File: src/rtl/lion_mem_arbiter.sv
`default_nettype none
// ============================================================================
// Module   : lion_mem_arbiter
// Purpose  : Shares the core's single valid/ready memory port between the
//            instruction-fetch requester (I) and the load/store requester
//            (D). D has priority, but a streak limiter bounds how many D
//            grants can pass a pending I request. A wait counter raises a
//            sticky timeout flag when a bus transaction stalls too long.
// Ports    : clock, reset      - single clock, synchronous active-high reset
//            i_valid/i_addr    - fetch request (held until i_ready)
//            i_ready/i_rdata   - fetch completion strobe / data
//            d_valid/d_addr/d_wdata/d_wstrb - data request (wstrb 0 = load)
//            d_ready/d_rdata   - data completion strobe / load data
//            mem_valid/mem_instr/mem_addr/mem_wdata/mem_wstrb - registered bus request
//            mem_rdata/mem_ready - bus response
//            timeout           - sticky stalled-bus flag
// Revision : 1.0 - initial release
// ============================================================================
module lion_mem_arbiter #(
  parameter int STREAK_MAX = 4,
  parameter int TIMEOUT    = 16
) (
  input  logic        clock,
  input  logic        reset,
  input  logic        i_valid,
  input  logic [31:0] i_addr,
  output logic        i_ready,
  output logic [31:0] i_rdata,
  input  logic        d_valid,
  input  logic [31:0] d_addr,
  input  logic [31:0] d_wdata,
  input  logic [3:0]  d_wstrb,
  output logic        d_ready,
  output logic [31:0] d_rdata,
  output logic        mem_valid,
  output logic        mem_instr,
  output logic [31:0] mem_addr,
  output logic [31:0] mem_wdata,
  output logic [3:0]  mem_wstrb,
  input  logic [31:0] mem_rdata,
  input  logic        mem_ready,
  output logic        timeout
);

  localparam int SW = (STREAK_MAX < 1) ? 1 : $clog2(STREAK_MAX + 1);
  localparam int WW = (TIMEOUT < 1) ? 1 : $clog2(TIMEOUT + 1);
  localparam logic [SW-1:0] STREAK_LIM = SW'(STREAK_MAX);
  localparam logic [WW-1:0] WAIT_LIM   = WW'(TIMEOUT);

  typedef enum logic [1:0] {
    ST_IDLE   = 2'd0,
    ST_BUSY_I = 2'd1,
    ST_BUSY_D = 2'd2
  } state_t;

  state_t         state_q, state_d;
  logic           mem_valid_q, mem_valid_d;
  logic           mem_instr_q, mem_instr_d;
  logic [31:0]    mem_addr_q, mem_addr_d;
  logic [31:0]    mem_wdata_q, mem_wdata_d;
  logic [3:0]     mem_wstrb_q, mem_wstrb_d;
  logic [SW-1:0]  streak_q, streak_d;
  logic [WW-1:0]  wait_cnt_q, wait_cnt_d;
  logic           timeout_q, timeout_d;

  logic w_i_done, w_d_done, w_arb_en, w_i_req, w_d_req, w_i_forced;
  logic w_grant_i, w_grant_d;

  // Completion strobes. Gated by reset so that a transaction abandoned by
  // reset never produces a ready pulse, even if the bus answers that cycle.
  always_comb begin
    w_i_done = !reset && (state_q == ST_BUSY_I) && mem_valid_q && mem_ready;
    w_d_done = !reset && (state_q == ST_BUSY_D) && mem_valid_q && mem_ready;
  end

  // Arbitration happens when idle or on a completion cycle (back-to-back).
  // A completing requester still shows valid this cycle; masking it keeps
  // the same request from being issued a second time.
  always_comb begin
    w_arb_en   = (state_q == ST_IDLE) || w_i_done || w_d_done;
    w_i_req    = i_valid && !w_i_done;
    w_d_req    = d_valid && !w_d_done;
    w_i_forced = w_i_req && (streak_q == STREAK_LIM);
    w_grant_d  = w_arb_en && w_d_req && !w_i_forced;
    w_grant_i  = w_arb_en && w_i_req && !w_grant_d;
  end

  always_comb begin
    state_d     = state_q;
    mem_valid_d = mem_valid_q;
    mem_instr_d = mem_instr_q;
    mem_addr_d  = mem_addr_q;
    mem_wdata_d = mem_wdata_q;
    mem_wstrb_d = mem_wstrb_q;
    streak_d    = streak_q;
    wait_cnt_d  = wait_cnt_q;

    if (w_grant_d) begin
      state_d     = ST_BUSY_D;
      mem_valid_d = 1'b1;
      mem_instr_d = 1'b0;
      mem_addr_d  = d_addr;
      mem_wdata_d = d_wdata;
      mem_wstrb_d = d_wstrb;
      wait_cnt_d  = '0;
      // Only D grants that pass over a waiting fetch count toward the streak.
      if (i_valid) begin
        streak_d = (streak_q == STREAK_LIM) ? streak_q : streak_q + 1'b1;
      end else begin
        streak_d = '0;
      end
    end else if (w_grant_i) begin
      state_d     = ST_BUSY_I;
      mem_valid_d = 1'b1;
      mem_instr_d = 1'b1;
      mem_addr_d  = i_addr;
      mem_wdata_d = '0;
      mem_wstrb_d = '0;
      wait_cnt_d  = '0;
      streak_d    = '0;
    end else if (w_arb_en) begin
      state_d     = ST_IDLE;
      mem_valid_d = 1'b0;
    end else if (mem_valid_q && !mem_ready && (wait_cnt_q != WAIT_LIM)) begin
      wait_cnt_d = wait_cnt_q + 1'b1;
    end

    // Sticky flag; the stalled transaction itself keeps waiting.
    timeout_d = timeout_q || (wait_cnt_d == WAIT_LIM);
  end

  always_ff @(posedge clock) begin
    if (reset) begin
      state_q     <= ST_IDLE;
      mem_valid_q <= 1'b0;
      mem_instr_q <= 1'b0;
      mem_addr_q  <= '0;
      mem_wdata_q <= '0;
      mem_wstrb_q <= '0;
      streak_q    <= '0;
      wait_cnt_q  <= '0;
      timeout_q   <= 1'b0;
    end else begin
      state_q     <= state_d;
      mem_valid_q <= mem_valid_d;
      mem_instr_q <= mem_instr_d;
      mem_addr_q  <= mem_addr_d;
      mem_wdata_q <= mem_wdata_d;
      mem_wstrb_q <= mem_wstrb_d;
      streak_q    <= streak_d;
      wait_cnt_q  <= wait_cnt_d;
      timeout_q   <= timeout_d;
    end
  end

  always_comb begin
    i_ready   = w_i_done;
    d_ready   = w_d_done;
    i_rdata   = mem_rdata;
    d_rdata   = mem_rdata;
    mem_valid = mem_valid_q;
    mem_instr = mem_instr_q;
    mem_addr  = mem_addr_q;
    mem_wdata = mem_wdata_q;
    mem_wstrb = mem_wstrb_q;
    timeout   = timeout_q;
  end

endmodule
`default_nettype wire

File: config.mk
export PLATFORM = asap7
export DESIGN_NAME = lion_mem_arbiter
export DESIGN_NICKNAME = d
export VERILOG_FILES = /design/src/rtl/lion_mem_arbiter.sv
export SDC_FILE = /design/constraint.sdc
export NUM_CORES = 1
export LEC_CHECK = 0
export BUFFER_PORTS_ARGS = -buffer_cell BUFx2_ASAP7_75t_R
export CORE_UTILIZATION = 46
export CORNER = TC
export CTS_CLUSTER_SIZE = 14
export DETAILED_ROUTE_END_ITERATION = 16
export GPL_TIMING_DRIVEN = 0
export PLACE_DENSITY = 0.82
export RECOVER_POWER = 100
export SLEW_MARGIN = 0
export SYNTH_ARGS = -nofsm -noshare
export SYNTH_HDL_FRONTEND = slang
export SYNTH_SLANG_ARGS = --single-unit
File: constraint.sdc
# times in ps, capacitances in fF
create_clock -name clock -period 350 [get_ports clock]
set_clock_uncertainty 15 [all_clocks]
set_input_delay 105 -clock clock [delete_from_list [all_inputs] [get_ports clock]]
set_output_delay 105 -clock clock [all_outputs]
set_load 10 [all_outputs]
File: asap7_excerpts/config.mk
# Excerpt of asap7/config.mk
# A value set with ?= is a default, which the design's own settings replace.
export DONT_USE_CELLS          = *x1p*_ASAP7* *xp*_ASAP7*
export DONT_USE_CELLS          += SDF* ICG*
export IO_PLACER_H             ?= M4
export IO_PLACER_V             ?= M5
export PLACE_DENSITY ?= 0.60
export MIN_ROUTING_LAYER       ?= M2
export MIN_CLK_ROUTING_LAYER   ?= M4
export MAX_ROUTING_LAYER       ?= M7
File: asap7_excerpts/tech.lef
# Excerpt of asap7/lef/asap7_tech_1x_201209.lef
LAYER M1
  TYPE ROUTING ;
  DIRECTION VERTICAL ;
  PITCH 0.036 ;
  WIDTH 0.018 ;
END M1
LAYER M2
  TYPE ROUTING ;
  DIRECTION HORIZONTAL ;
  WIDTH 0.018 ;
  PITCH 0.045 0.036 ;
END M2
LAYER M3
  TYPE ROUTING ;
  DIRECTION VERTICAL ;
  PITCH 0.036 ;
  WIDTH 0.018 ;
END M3
LAYER M4
  TYPE ROUTING ;
  DIRECTION HORIZONTAL ;
  PITCH 0.048 ;
  WIDTH 0.024 ;
END M4
LAYER M5
  TYPE ROUTING ;
  DIRECTION VERTICAL ;
  PITCH 0.048 ;
  WIDTH 0.024 ;
END M5
LAYER M6
  TYPE ROUTING ;
  DIRECTION HORIZONTAL ;
  PITCH 0.064 ;
  WIDTH 0.032 ;
END M6
LAYER M7
  TYPE ROUTING ;
  DIRECTION VERTICAL ;
  PITCH 0.064 ;
  WIDTH 0.032 ;
  TYPE ROUTING ;
  DIRECTION VERTICAL ;
END M7
# Excerpt of asap7/lef/asap7sc7p5t_28_R_1x_220121a.lef
SITE asap7sc7p5t
  CLASS CORE ;
  SIZE 0.054 BY 0.270 ;
END asap7sc7p5t
File: asap7_excerpts/setRC.tcl
# Excerpt of asap7/setRC.tcl
# Resistance in kohm and capacitance in fF, per um of wire. Final timing uses extracted values instead.
set_layer_rc -layer M2 -resistance 4.62311E-02 -capacitance 1.84542E-01
set_layer_rc -layer M3 -resistance 3.63251E-02 -capacitance 1.53955E-01
set_layer_rc -layer M4 -resistance 2.03083E-02 -capacitance 1.89434E-01
set_layer_rc -layer M5 -resistance 1.93005E-02 -capacitance 1.71593E-01
set_layer_rc -layer M6 -resistance 1.18619E-02 -capacitance 1.76146E-01
set_layer_rc -layer M7 -resistance 1.25311E-02 -capacitance 1.47030E-01
set_wire_rc -signal -resistance 3.23151E-02 -capacitance 1.73323E-01
set_wire_rc -clock -resistance 5.13971E-02 -capacitance 1.44549E-01
File: asap7_excerpts/cells.lib
/* An excerpt, not the whole library; the values are those that the flow read. Cells: for some kinds
   of gate, the type with the most total area after synthesis. It also covers part of the worst
   setup path after synthesis. Some of that path's arcs have their delay table, with only the index
   points near the path's slews and loads. All files have the units and conditions of the first.
   Everything else is left out. */
/* asap7/lib/NLDM/asap7sc7p5t_AO_RVT_TT_nldm_211120.lib.gz */
library (asap7sc7p5t_AO_RVT_TT_nldm_211120) {
  delay_model : table_lookup;
  capacitive_load_unit (1,ff);
  leakage_power_unit : "1pW";
  time_unit : "1ps";
  voltage_unit : "1V";
  input_threshold_pct_fall : 50;
  input_threshold_pct_rise : 50;
  nom_temperature : 25;
  nom_voltage : 0.7;
  output_threshold_pct_fall : 50;
  output_threshold_pct_rise : 50;
  slew_lower_threshold_pct_fall : 10;
  slew_lower_threshold_pct_rise : 10;
  slew_upper_threshold_pct_fall : 90;
  slew_upper_threshold_pct_rise : 90;
  operating_conditions (PVT_0P7V_25C) {
    process : 1;
    temperature : 25;
    voltage : 0.7;
  }
  cell (AOI221x1_ASAP7_75t_R) {
    area : 0.20412;
    leakage_power () {
      value : 109.734;
    }
    pin (Y) {
      direction : output;
      function : "(!A1 * !B1 * !C) + (!A1 * !B2 * !C) + (!A2 * !B1 * !C) + (!A2 * !B2 * !C)";
    }
    pin (A1) {
      direction : input;
      capacitance : 0.882277;
    }
    pin (A2) {
      direction : input;
      capacitance : 0.835462;
    }
    pin (B1) {
      direction : input;
      capacitance : 0.88196;
    }
    pin (B2) {
      direction : input;
      capacitance : 0.841105;
    }
    pin (C) {
      direction : input;
      capacitance : 0.869254;
    }
  }
}
/* asap7/lib/NLDM/asap7sc7p5t_INVBUF_RVT_TT_nldm_220122.lib.gz */
library (asap7sc7p5t_INVBUF_RVT_TT_nldm_211120) {
  lu_table_template (delay_template_7x7_x1) {
    variable_1 : input_net_transition;
    variable_2 : total_output_net_capacitance;
  }
  cell (BUFx2_ASAP7_75t_R) {
    area : 0.0729;
    leakage_power () {
      value : 136.426;
    }
    pin (Y) {
      direction : output;
      function : "A";
    }
    pin (A) {
      direction : input;
      capacitance : 0.534279;
    }
  }
  cell (BUFx3_ASAP7_75t_R) {
    area : 0.08748;
    pin (Y) {
      direction : output;
      function : "A";
      timing () {
        related_pin : "A";
        timing_sense : positive_unate;
        timing_type : combinational;
        cell_fall (delay_template_7x7_x1) {
          index_1 ("5, 10");
          index_2 ("1.44, 2.88, 5.76");
          values ( \
            "16.6395, 18.8667, 22.6254", \
            "18.3329, 20.5664, 24.3236" \
          );
        }
      }
    }
    pin (A) {
      direction : input;
      capacitance : 0.62959;
    }
  }
  cell (INVx1_ASAP7_75t_R) {
    area : 0.04374;
    leakage_power () {
      value : 51.1588;
    }
    pin (Y) {
      direction : output;
      function : "!A";
    }
    pin (A) {
      direction : input;
      capacitance : 0.619928;
    }
  }
  cell (INVx2_ASAP7_75t_R) {
    area : 0.05832;
    pin (Y) {
      direction : output;
      function : "!A";
      timing () {
        related_pin : "A";
        timing_sense : negative_unate;
        timing_type : combinational;
        cell_rise (delay_template_7x7_x1) {
          index_1 ("5, 10, 20");
          index_2 ("1.44, 2.88");
          values ( \
            "6.49347, 9.41474", \
            "8.27935, 11.1874", \
            "11.0707, 14.8192" \
          );
        }
      }
    }
    pin (A) {
      direction : input;
      capacitance : 1.19281;
    }
  }
}
/* asap7/lib/NLDM/asap7sc7p5t_SEQ_RVT_TT_nldm_220123.lib */
library (asap7sc7p5t_SEQ_RVT_TT_nldm_220123) {
  cell (DFFHQNx1_ASAP7_75t_R) {
    area : 0.2916;
    leakage_power () {
      value : 229.737;
    }
    pin (QN) {
      direction : output;
      function : "IQN";
    }
    pin (CLK) {
      direction : input;
      capacitance : 0.474736;
    }
    pin (D) {
      direction : input;
      capacitance : 0.558822;
    }
    ff (IQN,IQNN) {
      clocked_on : "CLK";
      next_state : "!D";
    }
  }
}
/* asap7/lib/NLDM/asap7sc7p5t_SIMPLE_RVT_TT_nldm_211120.lib.gz */
library (asap7sc7p5t_SIMPLE_RVT_TT_nldm_211120) {
  lu_table_template (delay_template_7x7_x1) {
    variable_1 : input_net_transition;
    variable_2 : total_output_net_capacitance;
  }
  cell (AND3x1_ASAP7_75t_R) {
    area : 0.08748;
    pin (Y) {
      direction : output;
      function : "(A * B * C)";
      timing () {
        related_pin : "C";
        timing_sense : positive_unate;
        timing_type : combinational;
        cell_rise (delay_template_7x7_x1) {
          index_1 ("5, 10, 20, 40");
          index_2 ("5.76, 11.52");
          values ( \
            "45.324, 68.1895", \
            "46.3021, 69.1707", \
            "48.0218, 70.8849", \
            "51.1692, 74.0579" \
          );
        }
      }
    }
    pin (A) {
      direction : input;
      capacitance : 0.589755;
    }
    pin (B) {
      direction : input;
      capacitance : 0.553015;
    }
    pin (C) {
      direction : input;
      capacitance : 0.55229;
    }
  }
  cell (AND3x4_ASAP7_75t_R) {
    area : 0.20412;
    pin (Y) {
      direction : output;
      function : "(A * B * C)";
      timing () {
        related_pin : "C";
        timing_sense : positive_unate;
        timing_type : combinational;
        cell_rise (delay_template_7x7_x1) {
          index_1 ("10, 20, 40");
          index_2 ("2.88, 5.76");
          values ( \
            "29.1977, 33.4311", \
            "31.2124, 35.4305", \
            "34.5504, 38.8005" \
          );
        }
      }
    }
    pin (A) {
      direction : input;
      capacitance : 0.994911;
    }
    pin (B) {
      direction : input;
      capacitance : 0.952843;
    }
    pin (C) {
      direction : input;
      capacitance : 0.984791;
    }
  }
  cell (NAND2x1_ASAP7_75t_R) {
    area : 0.08748;
    leakage_power () {
      value : 91.2355;
    }
    pin (Y) {
      direction : output;
      function : "(!A) + (!B)";
    }
    pin (A) {
      direction : input;
      capacitance : 0.990183;
    }
    pin (B) {
      direction : input;
      capacitance : 0.990331;
    }
  }
}
# Cells and area after synthesis, for the excerpt's cell types
[synth_cell_usage]
columns = ["cell", "count", "area_um2"]
rows = [
  ["DFFHQNx1", 81, 23.620],
  ["BUFx2", 90, 6.561],
  ["AOI221x1", 29, 5.919],
  ["INVx1", 80, 3.499],
  ["NAND2x1", 38, 3.324],
  ["AND3x1", 13, 1.137],
  ["AND3x4", 1, 0.204],
  ["BUFx3", 2, 0.175],
  ["INVx2", 3, 0.175],
  ["other types (24)", 145, 15.994],
  ["total", 482, 60.609],
]

# Slew, load and delay along the worst setup path after synthesis
# OpenSTA, ideal clock, no wires.
[synth_launch]
path_type = "input port to output port"
port_arrival_ps = 105.0
[synth_path_arcs]
columns = ["cell", "pins", "edges", "input_slew_ps", "fanout", "load_fF", "cell_delay_ps", "out_arrival_ps"]
rows = [
  ["BUFx3", "A to Y", "fall to fall", 0.0, 6, 4.66, 19.5, 124.5],
  ["INVx2", "A to Y", "fall to rise", 15.1, 3, 2.54, 12.3, 136.8],
  ["AND3x4", "C to Y", "rise to rise", 14.7, 6, 3.77, 31.5, 168.2],
  ["AND3x1", "C to Y", "rise to rise", 17.5, 1, 10.00, 64.4, 232.6],
]
[synth_capture]
t_arrival_ps = 232.6
t_required_ps = 230.0
path_slack_ps = -2.6

==> flow_summary.html <==
<table>
<tr><th>Metric</th><th>Value</th></tr>
<tr><th colspan="2">Die</th></tr>
<tr><td>Core Area</td><td>129.8 sq um</td></tr>
<tr><td>Ports placed on the boundary</td><td>274</td></tr>
<tr><td>Effective utilization at floorplan</td><td>46.69%</td></tr>
<tr><td>Die Width</td><td>13.48 microns</td></tr>
<tr><td>Standard-cell rows</td><td>42</td></tr>
<tr><td>Die Y-Extent</td><td>13.48 microns</td></tr>
<tr><td>Total die area</td><td>181.7 sq um</td></tr>
<tr><th colspan="2">Critical path</th></tr>
<tr><td>Top delay family on crit path</td><td>simple AND/OR/NAND/NOR gates</td></tr>
<tr><td>Critical path class</td><td>primary input to output pin</td></tr>
<tr><td>Minimum setup slack among reg-to-reg paths</td><td>14 ps</td></tr>
<tr><td>Setup crit start</td><td>reset</td></tr>
<tr><td>R2r worst-path depth</td><td>8</td></tr>
<tr><td>Capturing point of the worst reg2reg path</td><td>mem_wdata[27]$_SDFFE_PP0P_</td></tr>
<tr><td>Startpoint class of the critical path</td><td>primary input</td></tr>
<tr><td>Reg-to-reg critical path startpoint</td><td>streak_q[0]$_SDFFE_PP0P_</td></tr>
<tr><td>Total stage count of the critical path</td><td>5</td></tr>
<tr><td>Delay of the slowest critical-path stage</td><td>30 ps</td></tr>
<tr><td>Max Fanout on Critical Path</td><td>6</td></tr>
<tr><td>WP buf/inv</td><td>3</td></tr>
<tr><td>CP endpoint kind</td><td>output pin</td></tr>
<tr><td>CP required</td><td>230 ps</td></tr>
<tr><td>Worst path cell trace</td><td>BUFx3, INVx3, AND3x4, AND3x1, BUFx6f</td></tr>
<tr><td>CP arrival</td><td>226 ps</td></tr>
<tr><td>CP max stage cell</td><td>AND3x4_ASAP7_75t_R</td></tr>
<tr><td>Capture point of the worst path</td><td>i_ready</td></tr>
<tr><th colspan="2">Route</th></tr>
<tr><td>Detail-routed via count per cell</td><td>6.398</td></tr>
<tr><td>Number of routed nets with antenna violations</td><td>0</td></tr>
<tr><td>Total iterations of the first detailed-routing run</td><td>4</td></tr>
<tr><td>Number of DRC violations after detailed routing</td><td>0</td></tr>
<tr><td>Wire length per cell after detailed routing</td><td>1.945 microns</td></tr>
<tr><td>Iteration-0 DRC count of the detailed router</td><td>115</td></tr>
<tr><td>Routed wire length</td><td>1603 microns</td></tr>
<tr><td>Total vias in the final route</td><td>5272</td></tr>
<tr><th colspan="2">Synthesis</th></tr>
<tr><td>Async SR Flop Fraction</td><td>0%</td></tr>
<tr><td>Most common cell in the netlist</td><td>BUFx2_ASAP7_75t_R</td></tr>
<tr><td>Distinct cell type count after synthesis</td><td>33</td></tr>
<tr><td>Post-Synthesis Cell Area</td><td>60.61 sq um</td></tr>
<tr><td>Per-instance average area after synthesis</td><td>0.1257 sq um</td></tr>
<tr><td>Post-synthesis sequential area ratio</td><td>38.97%</td></tr>
<tr><td>Dominant cell type by area after synthesis</td><td>DFFHQNx1_ASAP7_75t_R</td></tr>
<tr><td>Top_reg_cell synth</td><td>DFFHQNx1_ASAP7_75t_R</td></tr>
<tr><td>#FFs+latches synth</td><td>81</td></tr>
<tr><td>Synth warn</td><td>1</td></tr>
<tr><td>Top cells by area, synth</td><td>DFFHQNx1_ASAP7_75t_R, BUFx2_ASAP7_75t_R, AOI221x1_ASAP7_75t_R, INVx1_ASAP7_75t_R, NAND2x1_ASAP7_75t_R</td></tr>
<tr><td>Area share of the largest cell type after synthesis</td><td>38.97%</td></tr>
<tr><td>Number of nets produced by synthesis</td><td>619</td></tr>
<tr><td>Synth top cells by count</td><td>BUFx2_ASAP7_75t_R, DFFHQNx1_ASAP7_75t_R, INVx1_ASAP7_75t_R</td></tr>
<tr><td>Number of standard cells after synthesis</td><td>482</td></tr>
<tr><th colspan="2">CTS</th></tr>
<tr><td>Maximum level of the CTS H-tree</td><td>3</td></tr>
<tr><td>Total CTS buffers</td><td>9</td></tr>
<tr><td>Worst-Skew Late Latency</td><td>64 ps</td></tr>
<tr><td>Clock slew at the register clock pins of the worst setup and hold paths</td><td>25 ps</td></tr>
<tr><td>Bufs on Longest Clock Path</td><td>2</td></tr>
<tr><td>CTS Root Cell</td><td>BUFx4_ASAP7_75t_R</td></tr>
<tr><td>Clock sinks</td><td>81</td></tr>
<tr><td>TritonCTS clock tree</td><td>done</td></tr>
<tr><th colspan="2">Pwr</th></tr>
<tr><td>P per Cell Area</td><td>10460 nW/um^2</td></tr>
<tr><td>Sequential power share</td><td>37.5%</td></tr>
<tr><td>Switching power</td><td>335.3 uW</td></tr>
<tr><td>Switching Fraction</td><td>38.86%</td></tr>
<tr><td>Power Internal</td><td>527.6 uW</td></tr>
<tr><td>Share of total power in the clock network</td><td>23.2%</td></tr>
<tr><td>Post-layout total power</td><td>863.0 uW</td></tr>
<tr><td>Maximum vdd ir drop</td><td>0.003543 V</td></tr>
<tr><td>Part of the total power dissipated in combinational logic</td><td>39.2%</td></tr>
<tr><td>Leakage</td><td>69.13 nW</td></tr>
<tr><th colspan="2">Global routing</th></tr>
<tr><td>Largest net degree at the start of global routing</td><td>13</td></tr>
<tr><td>Number of global-route vias before repair</td><td>5273</td></tr>
<tr><td>Global router's overall resource usage</td><td>10.46%</td></tr>
<tr><td>GRT Residual Overflow</td><td>0</td></tr>
<tr><td>Wire length of the first global-routing pass</td><td>2420 microns</td></tr>
<tr><th colspan="2">Timing</th></tr>
<tr><td>Period minus WS final</td><td>345.9 ps</td></tr>
<tr><td>Share of the cycle needed by the critical path after routing</td><td>98.82%</td></tr>
<tr><td>Worst Slack Setup Final</td><td>4.142 ps</td></tr>
<tr><td>Unrepaired setup endpoints after global routing</td><td>no</td></tr>
<tr><td>Slew headroom</td><td>81.16%</td></tr>
<tr><td>Final Hold Vio Count</td><td>0</td></tr>
<tr><td>Least-Margin Pin Slew</td><td>60.27 ps</td></tr>
<tr><td>Final setup violation count</td><td>0</td></tr>
<tr><td>Minimum hold slack</td><td>42.63 ps</td></tr>
<tr><td>Number of pins exceeding their max-slew limit in the final report</td><td>0</td></tr>
<tr><td>Maximum operating frequency</td><td>2891 MHz</td></tr>
<tr><th colspan="2">Placement</th></tr>
<tr><td>HPWL after DPL</td><td>1290 microns</td></tr>
<tr><td>Port Buffer Count</td><td>240</td></tr>
<tr><td>Pre-CTS setup slack</td><td>-33.78 ps</td></tr>
<tr><td>GPL Wtd Cong</td><td>0.5843</td></tr>
<tr><td>Total cell area at the placement stage</td><td>80.55 sq um</td></tr>
<tr><th colspan="2">Cells and area</th></tr>
<tr><td>Area used by multi-input combinational logic</td><td>25.22 sq um</td></tr>
<tr><td>Fin area</td><td>82.54 sq um</td></tr>
<tr><td>Fill cell instance count of the final layout</td><td>654</td></tr>
<tr><td>Area taken by flip-flops and latches</td><td>23.62 sq um</td></tr>
<tr><td>Post-layout nets</td><td>873</td></tr>
<tr><td>Antenna diode count</td><td>0</td></tr>
<tr><td>Area grow syn2layout</td><td>36.18%</td></tr>
<tr><td>Layout cell share with drive strength beyond 1</td><td>53.11%</td></tr>
<tr><th colspan="2">Min path</th></tr>
<tr><td>Hold/Removal Path Class</td><td>primary input to flip-flop</td></tr>
<tr><td>Hold Path Cell Cnt</td><td>2</td></tr>
<tr><th colspan="2">Flow run</th></tr>
<tr><td>Number of maximum-capacitance constraint violations</td><td>0</td></tr>
<tr><th colspan="2">Outcome</th></tr>
<tr><td>Outcome</td><td>finished, final reports clean</td></tr>
</table>
repair_timing:
| item | in CTS | in global routing |
|---|---|---|
| endpoints found under the setup margin | 2 | 2 |
| hold buffers | 0 | 0 |
| gates resized for setup | 6 | 2 |
| setup buffers | 2 | 1 |
| pin swaps | 0 | 0 |
worst min path at each step:
stage                             start                         end  slack [ps]
2_1_floorplan    mem_instr$_SDFFE_PP0P_      mem_instr$_SDFFE_PP0P_          42
3_3_place_gp     mem_instr$_SDFFE_PP0P_      mem_instr$_SDFFE_PP0P_          44
3_5_place_dp   mem_addr[1]$_SDFFE_PP0P_    mem_addr[1]$_SDFFE_PP0P_          45
4_1_cts                     d_wdata[21]  mem_wdata[21]$_SDFFE_PP0P_          41
5_1_grt                     d_wdata[16]  mem_wdata[16]$_SDFFE_PP0P_          39
6_report                     d_wstrb[3]   mem_wstrb[3]$_SDFFE_PP0P_          43
state kept, by name (all words and copies together), names as in the netlist:
| register | flops |
|---|---|
| mem_valid | 1 |
| timeout | 1 |
| streak_q | 3 |
| state_q | 2 |
| wait_cnt_q | 5 |
| mem_addr | 32 |
| mem_wstrb | 4 |
| mem_wdata | 32 |
| mem_instr | 1 |
power groups by stage:
stage / Combinational, mW / Clock (mW) / Sequential (mW)
finish: 0.339 / 0.201 / 0.324
global route: 0.350 / 0.210 / 0.325
CTS: 0.345 / 0.202 / 0.324
floorplan: 0.265 / 0 / 0.333
global placement: 0.340 / 0 / 0.335
detailed placement: 0.343 / 0 / 0.335
per-layer routing:
metal,wire length [microns],GRT usage (%),vias up
M1,-,-,2065
M2,531,20.72,2584
M3,649,18.31,484
M4,289,7.662,139
M5,132,5.517,0
M6,0,0,0
M7,0,0,-
placed cells by master (no fill, tap or decap), types with 9 or more instances in the layout:
| cell type | n |
|---|---|
| AND3x1_ASAP7_75t_R | 13 |
| AO21x1_ASAP7_75t_R | 35 |
| AO32x1_ASAP7_75t_R | 27 |
| AO32x2_ASAP7_75t_R | 10 |
| AOI221x1_ASAP7_75t_R | 29 |
| BUFx2_ASAP7_75t_R | 334 |
| BUFx4_ASAP7_75t_R | 9 |
| DFFHQNx1_ASAP7_75t_R | 81 |
| INVx1_ASAP7_75t_R | 79 |
| NAND2x1_ASAP7_75t_R | 38 |
| NOR2x1_ASAP7_75t_R | 33 |
per-stage QoR:
stage / TNS (ps) / std cells / utilization [%]
after CTS: 0 / 823 / 63.86
after global routing: 0 / 824 / 63.58
final: 0 / 824 / 63.58
after global placement: -926.4 / 806 / 62.05
after floorplan: -5.258 / 482 / -
after detailed placement: -1031 / 806 / 62.05
logic make-up (layout without fill, tap and decap cells):
group,Yosys count,count (layout),share of synthesized area [%]
flops,81,81,38.97
fa+ha+maj,1,1,0.2165
buf+inv,182,440,19.39
simple gates,96,96,14.22
compound gates,121,121,26.94
xor+xnor,1,1,0.2646
area by class of cell:
class / instances / area share (%)
Multi-Input combinational cell: 219 / 30.56
Sequential cell: 81 / 28.62
Timing Repair Buffer: 243 / 21.67
Buffer: 99 / 9.239
Inverter: 83 / 4.487
Tap cell: 84 / 2.968
Clock buffer: 15 / 2.455
No activity file was read; power rests on OpenSTA's default activity.
